$ cat src/rtl/euler_pkg.sv
// euler_pkg: shared widths, Q8.8 limits and FSM states for the Euler solver stages
package euler_pkg;
  localparam int DATA_W = 16;
  localparam int FRAC_W = 8;
  localparam int CNT_W = 8;
  localparam logic [DATA_W-1:0] Q_MAX = 16'h7FFF;
  localparam logic [DATA_W-1:0] Q_MIN = 16'h8000;
  typedef enum logic [1:0] {IDLE, ACCUM, DONE} state_t;
endpackage

$ cat src/rtl/sat_add.sv
// sat_add: signed saturating adder with saturation flag
module sat_add import euler_pkg::*; #(
  parameter int W = DATA_W
) (
  input  logic [W-1:0] a,
  input  logic [W-1:0] b,
  output logic [W-1:0] sum,
  output logic         sat
);
  logic [W:0] s;
  always_comb begin
    s = {a[W-1], a} + {b[W-1], b};
    sat = s[W] ^ s[W-1];
    sum = sat ? {s[W], {(W-1){~s[W]}}} : s[W-1:0];
  end
endmodule

$ cat src/rtl/euler_accumulator.sv
// euler_accumulator: counted saturating Q8.8 accumulator with sticky overflow
module euler_accumulator #(
  parameter int DATA_W = euler_pkg::DATA_W,
  parameter int CNT_W = euler_pkg::CNT_W
) (
  input  logic              clk,
  input  logic              reset,
  input  logic              i_start,
  input  logic [DATA_W-1:0] i_init,
  input  logic [CNT_W-1:0]  i_count,
  input  logic              i_valid,
  input  logic [DATA_W-1:0] i_product,
  input  logic              i_overflow,
  output logic              o_ready,
  output logic [DATA_W-1:0] o_result,
  output logic [CNT_W-1:0]  o_step,
  output logic              o_done,
  output logic              o_overflow
);
  import euler_pkg::*;
  state_t state, state_n;
  logic [DATA_W-1:0] acc, sum;
  logic [CNT_W-1:0] step, cnt, step_inc;
  logic ovf, sat, accept, load;
  sat_add #(.W(DATA_W)) u_sat (.a(acc), .b(i_product), .sum(sum), .sat(sat));
  always_comb begin
    o_ready = state == ACCUM;
    accept = i_valid && o_ready;
    load = i_start && !o_ready;
    step_inc = step + CNT_W'(1);
    state_n = load ? (i_count == '0 ? DONE : ACCUM) : (accept && step_inc == cnt) ? DONE : state;
  end
  always_ff @(posedge clk) begin
    if (reset) begin
      state <= IDLE;
      acc <= '0;
      step <= '0;
      cnt <= '0;
      ovf <= 1'b0;
    end else begin
      state <= state_n;
      if (load) begin
        acc <= i_init;
        step <= '0;
        cnt <= i_count;
        ovf <= 1'b0;
      end else if (accept) begin
        acc <= sum;
        step <= step_inc;
        ovf <= ovf | i_overflow | sat;
      end
    end
  end
  assign o_result = acc;
  assign o_step = step;
  assign o_done = state == DONE;
  assign o_overflow = ovf;
endmodule
$ cat config.mk
export PLATFORM = asap7
export DESIGN_NAME = euler_accumulator
export DESIGN_NICKNAME = d
export VERILOG_FILES = /design/src/rtl/euler_pkg.sv /design/src/rtl/sat_add.sv /design/src/rtl/euler_accumulator.sv
export SDC_FILE = /design/constraint.sdc
export NUM_CORES = 1
export LEC_CHECK = 0
export BUFFER_PORTS_ARGS = -buffer_cell BUFx2_ASAP7_75t_R
export CORE_MARGIN = 1
export CORE_UTILIZATION = 51
export CORNER = BC
export DETAILED_ROUTE_END_ITERATION = 10
export PLACE_DENSITY = 0.84
export SYNTH_ARGS = -nofsm -noshare
export SYNTH_HDL_FRONTEND = slang
export SYNTH_SLANG_ARGS = --single-unit
$ cat constraint.sdc
# times in ps, capacitances in fF
create_clock -name clk -period 500 [get_ports clk]
set_clock_uncertainty 15 [all_clocks]
set_input_delay 50 -clock clk [delete_from_list [all_inputs] [get_ports clk]]
set_output_delay 50 -clock clk [all_outputs]
set_load 10 [all_outputs]
==> results.sh, run 1 <==
export IMPL_cp_slowest_cell="FAx1_ASAP7_75t_R"
export IMPL_min_delay_path_class="input port to flop"
export IMPL_worst_setup_hold_path_clk_slew_ps=28
export IMPL_die_width_um=11.0
export IMPL_avg_vias_per_cell=7.35
export IMPL_fp_coreArea_sq_um=77.0
export IMPL_numPortBuffers=71
export IMPL_cells_along_the_critical_path="INVx1, AO22x1, AO221x1, AO31x2, AND2x2, OR3x1, AO22x1, FAx1, OA21x2, NOR2x1, AO21x1, OA211x2, OA21x2"
export IMPL_netlist_area_sq_um=40.9
export IMPL_die_y_um=11.0
export IMPL_endpoint="o_result[10]$_SDFFE_PP0P_"
export IMPL_fill_cells=436
export IMPL_global_route_usage_total=0.0870
export IMPL_tritoncts_num_buffers=5
export IMPL_post_syn_instances=319
export IMPL_vias=3299
export IMPL_critical_path_max_fanout=14
export IMPL_grt_remaining_overflow=0
export IMPL_synth_top_area_share=0.250
export IMPL_critical_path_endpoint_type="flop"
export IMPL_grt_pass1_wl_um=1380
export IMPL_number_of_top_level_pins=72
export IMPL_worst_skew_pair_late_latency_ps=40
export IMPL_detail_route_wl_per_cell_um=1.91
export IMPL_cellLeakagePower_nw=31.1
export IMPL_drt_pass1_iter_count=4
export IMPL_max_cap_violations=0
export IMPL_diodes_inserted=0
export IMPL_rsz0062_at_grt="no"
export IMPL_timing_reg2reg_worst_path_depth=13
export IMPL_critPathLaunch="o_result[1]$_SDFFE_PP0P_"
export IMPL_numClockSinks=35
export IMPL_yosysSeqAreaShare=0.250
export IMPL_maxSlewViolCount=0
export IMPL_power_density_mw_per_mm2=8840
export IMPL_cts_hold_repair_buffers=0
export IMPL_drt_iter0_drc=91
export IMPL_report_final_setup_viol=0
export IMPL_postSynthAreaPerCell_sq_um=0.128
export IMPL_postCtsSetupBuffers=0
export IMPL_final_setup_tns_ps=0
export IMPL_synth_async_sr_flop_share=0
export IMPL_cp_top_family="compound AO/OA/AOI/OAI gates"
export IMPL_layout_min_cycle_time_ps=448
export IMPL_routability_congestion=0.586
export IMPL_synth_largest_area_cell="DFFHQNx1_ASAP7_75t_R"
export IMPL_drt_antenna_violating_nets=0
export IMPL_start_util=0.531
export IMPL_fmax_ghz=2.23
export IMPL_num_rows=32
export IMPL_power_total_w=0.000421
export IMPL_nNetsFinal=431
export IMPL_cts_root_buffer_cell="BUFx2_ASAP7_75t_R"
export IMPL_maximum_number_of_pins_on_one_net_before_global_route_repair=29
export IMPL_area_growth_syn_to_layout_pct=16.6
export IMPL_critPathLaunchType="flop"
export IMPL_yosys_warnings=1
export IMPL_postSynth_topFlopCell="DFFHQNx1_ASAP7_75t_R"
export IMPL_ir_worst_vdd_mv=2.43
export IMPL_worst_rel_slew_slack=0.575
export IMPL_critPathRequiredTime_ps=517
export IMPL_finalCritPeriodShare=0.897
export IMPL_worst_pin_slew_ps=136
export IMPL_drt_total_wl_um=856
export IMPL_worst_reg2reg_setup_slack_ps=52
export IMPL_grt_pass1_vias=3080
export IMPL_crit_cells=13
export IMPL_design_die_area_sq_um=120
export IMPL_yosys_top_cells_area="DFFHQNx1_ASAP7_75t_R 25%, XNOR2x2_ASAP7_75t_R 11%, OA211x2_ASAP7_75t_R 7.1%"
export IMPL_crit_arrival_ps=466
export IMPL_timing_worst_setup_path_type="flop to flop"
export IMPL_slowest_delay_ps=101
export IMPL_reg2reg_from="o_result[1]$_SDFFE_PP0P_"
export IMPL_syn_num_nets=366
export IMPL_rr_endpoint="o_result[10]$_SDFFE_PP0P_"
export IMPL_timing_critical_path_buf_inv=1
export IMPL_proportion_of_layout_cells_with_a_drive_suffix_above_1=0.538
export IMPL_yosys_register_bits=35
export IMPL_clock_tree_htree_level_count=2
export IMPL_drc=0
export IMPL_status="completed"
export IMPL_ctsResizeCount=0
export IMPL_dpl_hpwl_um=678
export IMPL_max_root_sink_buffers=2
export IMPL_cts_tree="built"
export IMPL_yosys_cell_types_count=39
export IMPL_timing_final_hold_violations=0
worst min-delay path by stage:
stage                                  from                       to  slack (ps)  depth (start not counted)
floorplan                             reset    state[0]$_SDFFE_PP0P_          31                          1
global placement    o_overflow$_SDFFE_PP0P_  o_overflow$_SDFFE_PP0P_          31                          2
detailed placement  o_overflow$_SDFFE_PP0P_  o_overflow$_SDFFE_PP0P_          31                          2
CTS                                   reset    state[0]$_SDFFE_PP0P_           5                          2
global route                          reset    state[0]$_SDFFE_PP0P_           4                          2
finish                                reset    state[0]$_SDFFE_PP0P_           7                          2
cell families (layout without fill, tap and decap cells):
family / Yosys count / count (layout) / share of synthesized area
and+or+nand+nor: 95 / 95 / 0.218
buffers and inverters: 45 / 111 / 0.0621
DFF: 35 / 35 / 0.250
adders and majority gates: 7 / 7 / 0.0261
xor gates and xnor gates: 40 / 40 / 0.158
AOI/OAI and AO/OA: 97 / 97 / 0.287
cells in the final DEF (no fill, tap or decap), types with 4 or more instances in the layout:
cell type,n
DFFHQNx1_ASAP7_75t_R,35
AND2x2_ASAP7_75t_R,21
AO221x1_ASAP7_75t_R,12
XNOR2x2_ASAP7_75t_R,27
OR3x1_ASAP7_75t_R,13
AO22x1_ASAP7_75t_R,7
INVx2_ASAP7_75t_R,6
NAND2x1_ASAP7_75t_R,14
BUFx2_ASAP7_75t_R,76
OR2x2_ASAP7_75t_R,13
OA211x2_ASAP7_75t_R,25
MAJx2_ASAP7_75t_R,5
OAI21x1_ASAP7_75t_R,4
AOI21x1_ASAP7_75t_R,6
AND3x1_ASAP7_75t_R,15
AO21x1_ASAP7_75t_R,18
NOR2x1_ASAP7_75t_R,4
OA21x2_ASAP7_75t_R,14
XOR2x2_ASAP7_75t_R,11
INVx1_ASAP7_75t_R,26
worst reg2reg max path, delay by kind of cell (launching register included):
kind / cells / stage delay, ps
AOI/OAI and AO/OA: 8 / 192
adders and majority gates: 1 / 101
and+or+nand+nor: 3 / 77
DFF: 1 / 40
buffers and inverters: 1 / 17
per-stage QoR:
step / worst slack (ps) / cell area, sq um / util / cells / hold slack (ps)
3_3_place_gp: 51.9 / 46.8 / 0.609 / 441 / 31.3
3_5_place_dp: 44.6 / 46.8 / 0.609 / 441 / 31.3
5_1_grt: 38.5 / 47.6 / 0.619 / 449 / 4.44
4_1_cts: 57.7 / 47.6 / 0.619 / 449 / 4.96
2_1_floorplan: 112 / 40.9 / - / 319 / 31.0
6_report: 51.6 / 47.6 / 0.619 / 449 / 6.85
state kept, by name, summed over array words and instances, names as in the netlist:
register and count:
o_overflow 1, cnt 8, o_step 8, state 2
o_result 16
synthesized netlist by cell type, types with 2 or more instances:
master	count
AND2x2_ASAP7_75t_R	21
OA211x2_ASAP7_75t_R	25
OR4x1_ASAP7_75t_R	3
OA21x2_ASAP7_75t_R	14
NAND2x1_ASAP7_75t_R	14
MAJx2_ASAP7_75t_R	5
OAI21x1_ASAP7_75t_R	4
AOI211x1_ASAP7_75t_R	3
NAND3x1_ASAP7_75t_R	2
XOR2x2_ASAP7_75t_R	11
BUFx2_ASAP7_75t_R	10
DFFHQNx1_ASAP7_75t_R	35
AO32x1_ASAP7_75t_R	3
FAx1_ASAP7_75t_R	2
AO211x2_ASAP7_75t_R	2
AND3x1_ASAP7_75t_R	15
AO221x1_ASAP7_75t_R	12
AOI21x1_ASAP7_75t_R	6
INVx2_ASAP7_75t_R	6
NOR2x1_ASAP7_75t_R	4
AO22x1_ASAP7_75t_R	7
OR5x1_ASAP7_75t_R	2
BUFx3_ASAP7_75t_R	2
AO21x1_ASAP7_75t_R	18
OR3x1_ASAP7_75t_R	13
AND4x1_ASAP7_75t_R	2
OR2x2_ASAP7_75t_R	13
NOR3x1_ASAP7_75t_R	3
XNOR2x2_ASAP7_75t_R	27
INVx1_ASAP7_75t_R	26
area by class of cell:
cell class,instances,area [sq um],area share
clock inverter,2,0.175,0.00367
sequential,35,10.2,0.214
clock buffer,6,0.598,0.0126
inverter,32,1.49,0.0312
tap,64,1.87,0.0392
timing repair buffer,71,5.18,0.109
multi-input combinational,239,28.1,0.590
power breakdown:
part	total (W)	leakage (nW)	internal (W)	switching [W]
Sequential	0.000131	5.66	0.000121	0.00000959
Combinational	0.000219	24.8	0.000103	0.000116
Clock	0.0000708	0.576	0.0000300	0.0000408
layer usage:
layer  vias to the layer above  wire length (um)  track usage
M6                           0                 0            0
M5                           0                41       0.0311
M7                           -                 0            0
M2                        1758               323        0.193
M4                          51                97       0.0332
M1                        1262                 -            -
M3                         228               394        0.167
No activity file was read; power rests on OpenSTA's default activity.
==> run 2, diff against run 1 <==
Settings changed: ABC_AREA from default to 1, CTS_BUF_LIST from default to BUFx4_ASAP7_75t_R BUFx8_ASAP7_75t_R BUFx16f_ASAP7_75t_R, PLACE_DENSITY 0.84 to 0.83.
==> run 2 against run 1 <==
Compared with the run above:
- die area grew 11%
- routed wire length is 9.8% higher
- largest power group unchanged
- critical path type unchanged
- non-clock buffer count did not move
==> results.sh, run 2 <==
export IMPL_cells_along_the_critical_path="INVx1, NAND2x1, INVx1, NOR2x1, NAND2x1, NOR2x1, NAND2x1, AOI21x1, OA21x2, OAI21x1, OAI21x1, FAx1, AND2x2, NOR2x1, INVx1, AOI21x1, OA21x2, OA21x2"
export IMPL_vias=3574
export IMPL_postCtsSetupBuffers=0
export IMPL_routability_congestion=0.555
export IMPL_status="completed"
export IMPL_grt_remaining_overflow=0
export IMPL_power_clock_fraction=0.202
export IMPL_worst_skew_pair_late_latency_ps=43
export IMPL_nNetsFinal=520
export IMPL_power_sequential_fraction=0.305
export IMPL_die_width_um=11.5
export IMPL_clock_tree_htree_level_count=2
export IMPL_die_y_um=11.5
export IMPL_maxSlewViolCount=0
export IMPL_postSynthAreaPerCell_sq_um=0.114
export IMPL_worst_reg2reg_setup_slack_ps=110
export IMPL_worst_setup_hold_path_clk_slew_ps=18
export IMPL_critical_path_endpoint_type="flop"
export IMPL_critical_path_max_fanout=7
export IMPL_report_final_setup_viol=0
export IMPL_diodes_inserted=0
export IMPL_power_density_mw_per_mm2=8150
export IMPL_drt_iter0_drc=29
export IMPL_min_delay_path_class="input port to flop"
export IMPL_worst_pin_slew_ps=128
export IMPL_grt_pass1_wl_um=1560
export IMPL_power_internal_w=0.000254
export IMPL_synth_top_area_share=0.220
export IMPL_ir_worst_vdd_mv=2.42
export IMPL_maximum_number_of_pins_on_one_net_before_global_route_repair=22
export IMPL_critPathLaunchType="flop"
export IMPL_layout_min_cycle_time_ps=390
export IMPL_numClockSinks=35
export IMPL_area_growth_syn_to_layout_pct=14.8
export IMPL_wl_m2_um=342
export IMPL_max_cap_violations=0
export IMPL_fmax_ghz=2.57
export IMPL_cts_tree="built"
export IMPL_yosys_register_bits=35
export IMPL_finalCritPeriodShare=0.779
export IMPL_detailroute_wirelength_m4_um=99
export IMPL_cellLeakagePower_nw=32.5
export IMPL_final_setup_tns_ps=0
export IMPL_timing_final_hold_violations=0
export IMPL_dr_wl_m3_um=451
export IMPL_num_rows=35
export IMPL_syn_num_nets=455
export IMPL_numPortBuffers=71
export IMPL_worst_hold_slack_ps=7.55
export IMPL_leading_cell_types_by_count_after_synthesis="65 x INVx1_ASAP7_75t_R, 46 x NAND2x1_ASAP7_75t_R, 41 x NOR2x1_ASAP7_75t_R"
export IMPL_drt_pass1_iter_count=2
export IMPL_proportion_of_layout_cells_with_a_drive_suffix_above_1=0.390
export IMPL_timing_critical_path_buf_inv=3
export IMPL_mostFrequentLayoutCells="71 x BUFx2_ASAP7_75t_R, 65 x INVx1_ASAP7_75t_R, 46 x NAND2x1_ASAP7_75t_R, 41 x NOR2x1_ASAP7_75t_R, 37 x OA21x2_ASAP7_75t_R"
export IMPL_global_route_usage_total=0.0882
export IMPL_dpl_hpwl_um=761
export IMPL_largest_register_ffs=16
export IMPL_design_die_area_sq_um=133
export IMPL_grt_pass1_vias=3483
export IMPL_tritoncts_num_buffers=5
export IMPL_netlist_area_sq_um=46.4
export IMPL_avg_vias_per_cell=6.57
export IMPL_number_of_top_level_pins=72
export IMPL_yosysSeqAreaShare=0.220
export IMPL_cts_root_buffer_cell="BUFx4_ASAP7_75t_R"
export IMPL_layout_commonest_cell="BUFx2_ASAP7_75t_R"
export IMPL_max_root_sink_buffers=2
export IMPL_drt_total_wl_um=940
export IMPL_cts_hold_repair_buffers=0
export IMPL_drc=0
export IMPL_crit_arrival_ps=409
export IMPL_yosys_warnings=1
export IMPL_net_switching_power_w=0.000180
export IMPL_cp_slowest_cell="FAx1_ASAP7_75t_R"
export IMPL_post_syn_instances=408
export IMPL_ctsResizeCount=0
export IMPL_yosys_cell_types_count=34
export IMPL_synth_most_common_cell="INVx1_ASAP7_75t_R"
export IMPL_start_util=0.516
export IMPL_detail_route_wl_per_cell_um=1.73
export IMPL_critPathRequiredTime_ps=519
export IMPL_timing_worst_setup_path_type="flop to flop"
export IMPL_yosys_top_cells_area="DFFHQNx1_ASAP7_75t_R 22%, NAND2x1_ASAP7_75t_R 8.7%, OA21x2_ASAP7_75t_R 8.1%"
export IMPL_drt_antenna_violating_nets=0
export IMPL_postSynth_topFlopCell="DFFHQNx1_ASAP7_75t_R"
export IMPL_p_comb_frac=0.494
export IMPL_postLayoutCoreUtil=0.593
export IMPL_fp_coreArea_sq_um=89.8
export IMPL_synth_async_sr_flop_share=0
export IMPL_slowest_delay_ps=47
export IMPL_cp_top_family="simple AND/OR/NAND/NOR gates"
export IMPL_power_switching_share=0.414
export IMPL_rsz0062_at_grt="no"
export IMPL_worst_rel_slew_slack=0.601
export IMPL_synth_largest_area_cell="DFFHQNx1_ASAP7_75t_R"
[run 2: changes by cell type after synthesis, sizes merged, moves of 21 or more]
cell	delta
OAI21	+21
NAND2	+34
OA21	+23
NOR2	+42
INV	+43
AOI21	+25
[run 2: worst register-to-register path: stages (launching register included)]
cell                  delay [ps]
DFFHQNx1_ASAP7_75t_R          42
INVx1_ASAP7_75t_R             17
NAND2x1_ASAP7_75t_R           11
INVx1_ASAP7_75t_R             11
NOR2x1_ASAP7_75t_R            14
NAND2x1_ASAP7_75t_R           18
NOR2x1_ASAP7_75t_R            11
NAND2x1_ASAP7_75t_R           13
AOI21x1_ASAP7_75t_R           13
OA21x2_ASAP7_75t_R            19
OAI21x1_ASAP7_75t_R           10
OAI21x1_ASAP7_75t_R           12
FAx1_ASAP7_75t_R              48
AND2x2_ASAP7_75t_R            29
NOR2x1_ASAP7_75t_R            32
INVx1_ASAP7_75t_R             22
AOI21x1_ASAP7_75t_R           13
OA21x2_ASAP7_75t_R            17
OA21x2_ASAP7_75t_R            16
[run 2: kinds of logic (layout without fill, tap and decap cells)]
logic type | Yosys count | after routing | share of synthesized area
AOI/OAI and AO/OA | 135 | 135 | 0.322
and+or+nand+nor | 123 | 123 | 0.261
buffers and inverters | 88 | 154 | 0.105
DFF | 35 | 35 | 0.220
xor gates and xnor gates | 19 | 19 | 0.0657
adders and majority gates | 8 | 8 | 0.0258
[run 2: through the flow]
stage               power, W  area (sq um)  setup WS (ps)  std cells
floorplan           0.000320          46.4            107        408
global placement    0.000347          52.3            105        536
detailed placement  0.000350          52.3           96.8        536
CTS                 0.000434          53.2            112        544
global route        0.000446          53.2           95.2        544
finish              0.000434          53.2            110        544
[run 2: layout make-up]
cell class / instances / area (sq um)
Clock buffer: 7 / 0.933
Clock inverter: 1 / 0.0583
Fill cell: 503 / 36.6
Inverter: 75 / 3.54
Multi-Input combinational cell: 285 / 31.3
Sequential cell: 35 / 10.2
Tap cell: 70 / 2.04
Timing Repair Buffer: 71 / 5.18
[run 2: path summary, 6_finish.rpt]
kind / start / to / depth (start not counted)
setup reg to reg: o_result[4]$_SDFFE_PP0P_ / o_result[7]$_SDFFE_PP0P_ / 18
setup / recovery: o_result[4]$_SDFFE_PP0P_ / o_result[7]$_SDFFE_PP0P_ / 18
hold / removal: i_count[4] / cnt[4]$_SDFFE_PP0P_ / 2
hold reg to reg: o_result[3]$_SDFFE_PP0P_ / o_result[3]$_SDFFE_PP0P_ / 1
[run 2: power groups by stage]
stage	Clock [W]	Sequential (W)	Combinational [W]
floorplan	0	0.000134	0.000186
global placement	0	0.000136	0.000212
detailed placement	0	0.000136	0.000214
CTS	0.0000876	0.000132	0.000215
global route	0.0000904	0.000133	0.000223
finish	0.0000875	0.000132	0.000214
[run 2: routing by layer]
metal | GRT usage | vias up | share of wire
M6 | 0 | 0 | 0
M5 | 0.0303 | 0 | 0.049
M1 | - | 1439 | -
M2 | 0.191 | 1867 | 0.36
M4 | 0.0302 | 53 | 0.11
M3 | 0.178 | 215 | 0.48
M7 | 0 | - | 0
==> run 3, diff against run 2 <==
Settings changed: ABC_AREA 1 to 0, PLACE_DENSITY 0.83 to 0.84.
Clock period 500 ps to 400 ps, I/O delays scaled along.
==> run 3 against run 2 <==
Compared with the run above:
- combinational power up 29%
- register-to-register slack worse by 92 ps
- cell count fell by 17%
- die area shrank 9.9%
- total power increased by 27%
- core utilization is 3.7 points higher
- critical endpoint is now o_result[13]$_SDFFE_PP0P_
==> results.sh, run 3 (synthesized netlist as in run 1, its figures left out) <==
export IMPL_grt_remaining_overflow=0
export IMPL_power_switching_share=0.384
export IMPL_drc=0
export IMPL_numPortBuffers=71
export IMPL_cts_root_buffer_cell="BUFx4_ASAP7_75t_R"
export IMPL_critical_path_endpoint_type="flop"
export IMPL_avg_vias_per_cell=7.07
export IMPL_tritoncts_num_buffers=5
export IMPL_fmax_ghz=2.62
export IMPL_postLayoutCoreUtil=0.630
export IMPL_rsz0062_at_grt="no"
export IMPL_power_clock_fraction=0.201
export IMPL_layout_commonest_cell="BUFx2_ASAP7_75t_R"
export IMPL_start_util=0.531
export IMPL_worst_rel_slew_slack=0.666
export IMPL_power_density_mw_per_mm2=11400
export IMPL_min_delay_path_class="input port to flop"
export IMPL_cellLeakagePower_nw=31.6
export IMPL_grt_pass1_wl_um=1350
export IMPL_final_design_area_no_fill_sq_um=48.5
export IMPL_maximum_number_of_pins_on_one_net_before_global_route_repair=29
export IMPL_placedCellCount=445
export IMPL_vias=3210
export IMPL_max_cap_violations=0
export IMPL_drt_total_wl_um=846
export IMPL_die_y_um=11.0
export IMPL_final_setup_tns_ps=0
export IMPL_m4_usage=0.0316
export IMPL_net_switching_power_w=0.000212
export IMPL_drt_iter0_drc=95
export IMPL_largest_register_ffs=16
export IMPL_critPathLaunchType="flop"
export IMPL_wl_m2_um=319
export IMPL_power_internal_w=0.000340
export IMPL_design_die_area_sq_um=120
export IMPL_drt_pass1_iter_count=4
export IMPL_detailed_place_area_sq_um=47.2
export IMPL_post_layout_nonfiller_instances=454
export IMPL_ir_worst_vdd_mv=2.83
export IMPL_numClockSinks=35
export IMPL_crit_arrival_ps=402
export IMPL_maxSlewViolCount=0
export IMPL_global_route_hottest_layer="M2"
export IMPL_dr_wl_m3_um=393
export IMPL_drt_antenna_violating_nets=0
export IMPL_number_of_top_level_pins=72
export IMPL_fp_coreArea_sq_um=77.0
export IMPL_area_growth_syn_to_layout_pct=18.7
export IMPL_mostFrequentLayoutCells="72 x BUFx2_ASAP7_75t_R, 35 x DFFHQNx1_ASAP7_75t_R, 27 x XNOR2x2_ASAP7_75t_R, 26 x INVx1_ASAP7_75t_R, 25 x OA211x2_ASAP7_75t_R"
export IMPL_nNetsFinal=436
export IMPL_layout_min_cycle_time_ps=381
export IMPL_die_width_um=11.0
export IMPL_timing_worst_setup_path_type="flop to flop"
export IMPL_routability_congestion=0.595
export IMPL_critical_path_max_fanout=6
export IMPL_worst_skew_pair_late_latency_ps=43
export IMPL_critPathRequiredTime_ps=420
export IMPL_grt_pass1_vias=3102
export IMPL_max_root_sink_buffers=2
export IMPL_grt_util_m2=0.190
export IMPL_timing_final_hold_violations=0
export IMPL_status="completed"
export IMPL_report_final_setup_viol=0
export IMPL_clock_tree_htree_level_count=2
export IMPL_detail_route_wl_per_cell_um=1.86
export IMPL_grt_util_m3=0.164
export IMPL_num_rows=32
export IMPL_power_total_w=0.000552
export IMPL_finalCritPeriodShare=0.953
export IMPL_worst_setup_hold_path_clk_slew_ps=20
export IMPL_diodes_inserted=0
export IMPL_proportion_of_layout_cells_with_a_drive_suffix_above_1=0.544
export IMPL_dpl_hpwl_um=673
export IMPL_detailroute_wirelength_m4_um=90
export IMPL_global_route_usage_total=0.0855
export IMPL_cts_tree="built"
export IMPL_power_sequential_fraction=0.297
export IMPL_p_comb_frac=0.502
export IMPL_worst_pin_slew_ps=107
run 3: what timing repair did:
action,CTS,global route
hold endpoints to repair,2,0
setup buffers,0,0
hold buffers,1,0
resized for setup,0,0
run 3: power by group through the flow:
stage,sequential [W],combinational [W],clock [W]
CTS,0.000164,0.000276,0.000111
detailed placement,0.000168,0.000275,0
global route,0.000164,0.000286,0.000114
floorplan,0.000167,0.000235,0
global placement,0.000168,0.000273,0
finish,0.000164,0.000277,0.000111
run 3: cell type report:
class                           instances  area [sq um]
Clock buffer                            6         0.831
Clock inverter                          2         0.394
Fill cell                             399          28.5
Inverter                               32          1.49
Multi-Input combinational cell        239          28.1
Sequential cell                        35          10.2
Tap cell                               64          1.87
Timing Repair Buffer                   76          5.60
run 3: worst max-delay path: stages, from the launching register on:
cell,delay [ps]
DFFHQNx1_ASAP7_75t_R,46
INVx2_ASAP7_75t_R,10
OA211x2_ASAP7_75t_R,28
AO21x1_ASAP7_75t_R,25
AO21x1_ASAP7_75t_R,31
OR3x1_ASAP7_75t_R,23
AO22x1_ASAP7_75t_R,22
FAx1_ASAP7_75t_R,54
BUFx3_ASAP7_75t_R,28
AO21x1_ASAP7_75t_R,23
OR3x1_ASAP7_75t_R,24
AOI211x1_ASAP7_75t_R,11
AO21x1_ASAP7_75t_R,14
OA211x2_ASAP7_75t_R,19
run 3: metal layers:
| layer | part of all wire | up-vias |
|---|---|---|
| M7 | 0 | - |
| M2 | 0.38 | 1699 |
| M5 | 0.051 | 0 |
| M1 | - | 1273 |
| M4 | 0.11 | 42 |
| M6 | 0 | 0 |
| M3 | 0.46 | 196 |
run 3: metrics by stage:
stage / worst slack, ps / hold slack (ps)
after floorplan: 11.8 / 21.0
final: 18.7 / 1.13
after global routing: 5.44 / 0.259
after detailed placement: 19.1 / 32.5
after CTS: 21.5 / 1.02
after global placement: 24.1 / 31.4
run 3: final timing paths:
check        cells past startpoint                         to  slack [ps]                     start
max                             13  o_result[13]$_SDFFE_PP0P_          19  o_result[7]$_SDFFE_PP0P_
min reg2reg                      2    o_overflow$_SDFFE_PP0P_          32   o_overflow$_SDFFE_PP0P_
min                              2        cnt[7]$_SDFFE_PP0P_           1                i_count[7]
max reg2reg                     13  o_result[13]$_SDFFE_PP0P_          19  o_result[7]$_SDFFE_PP0P_
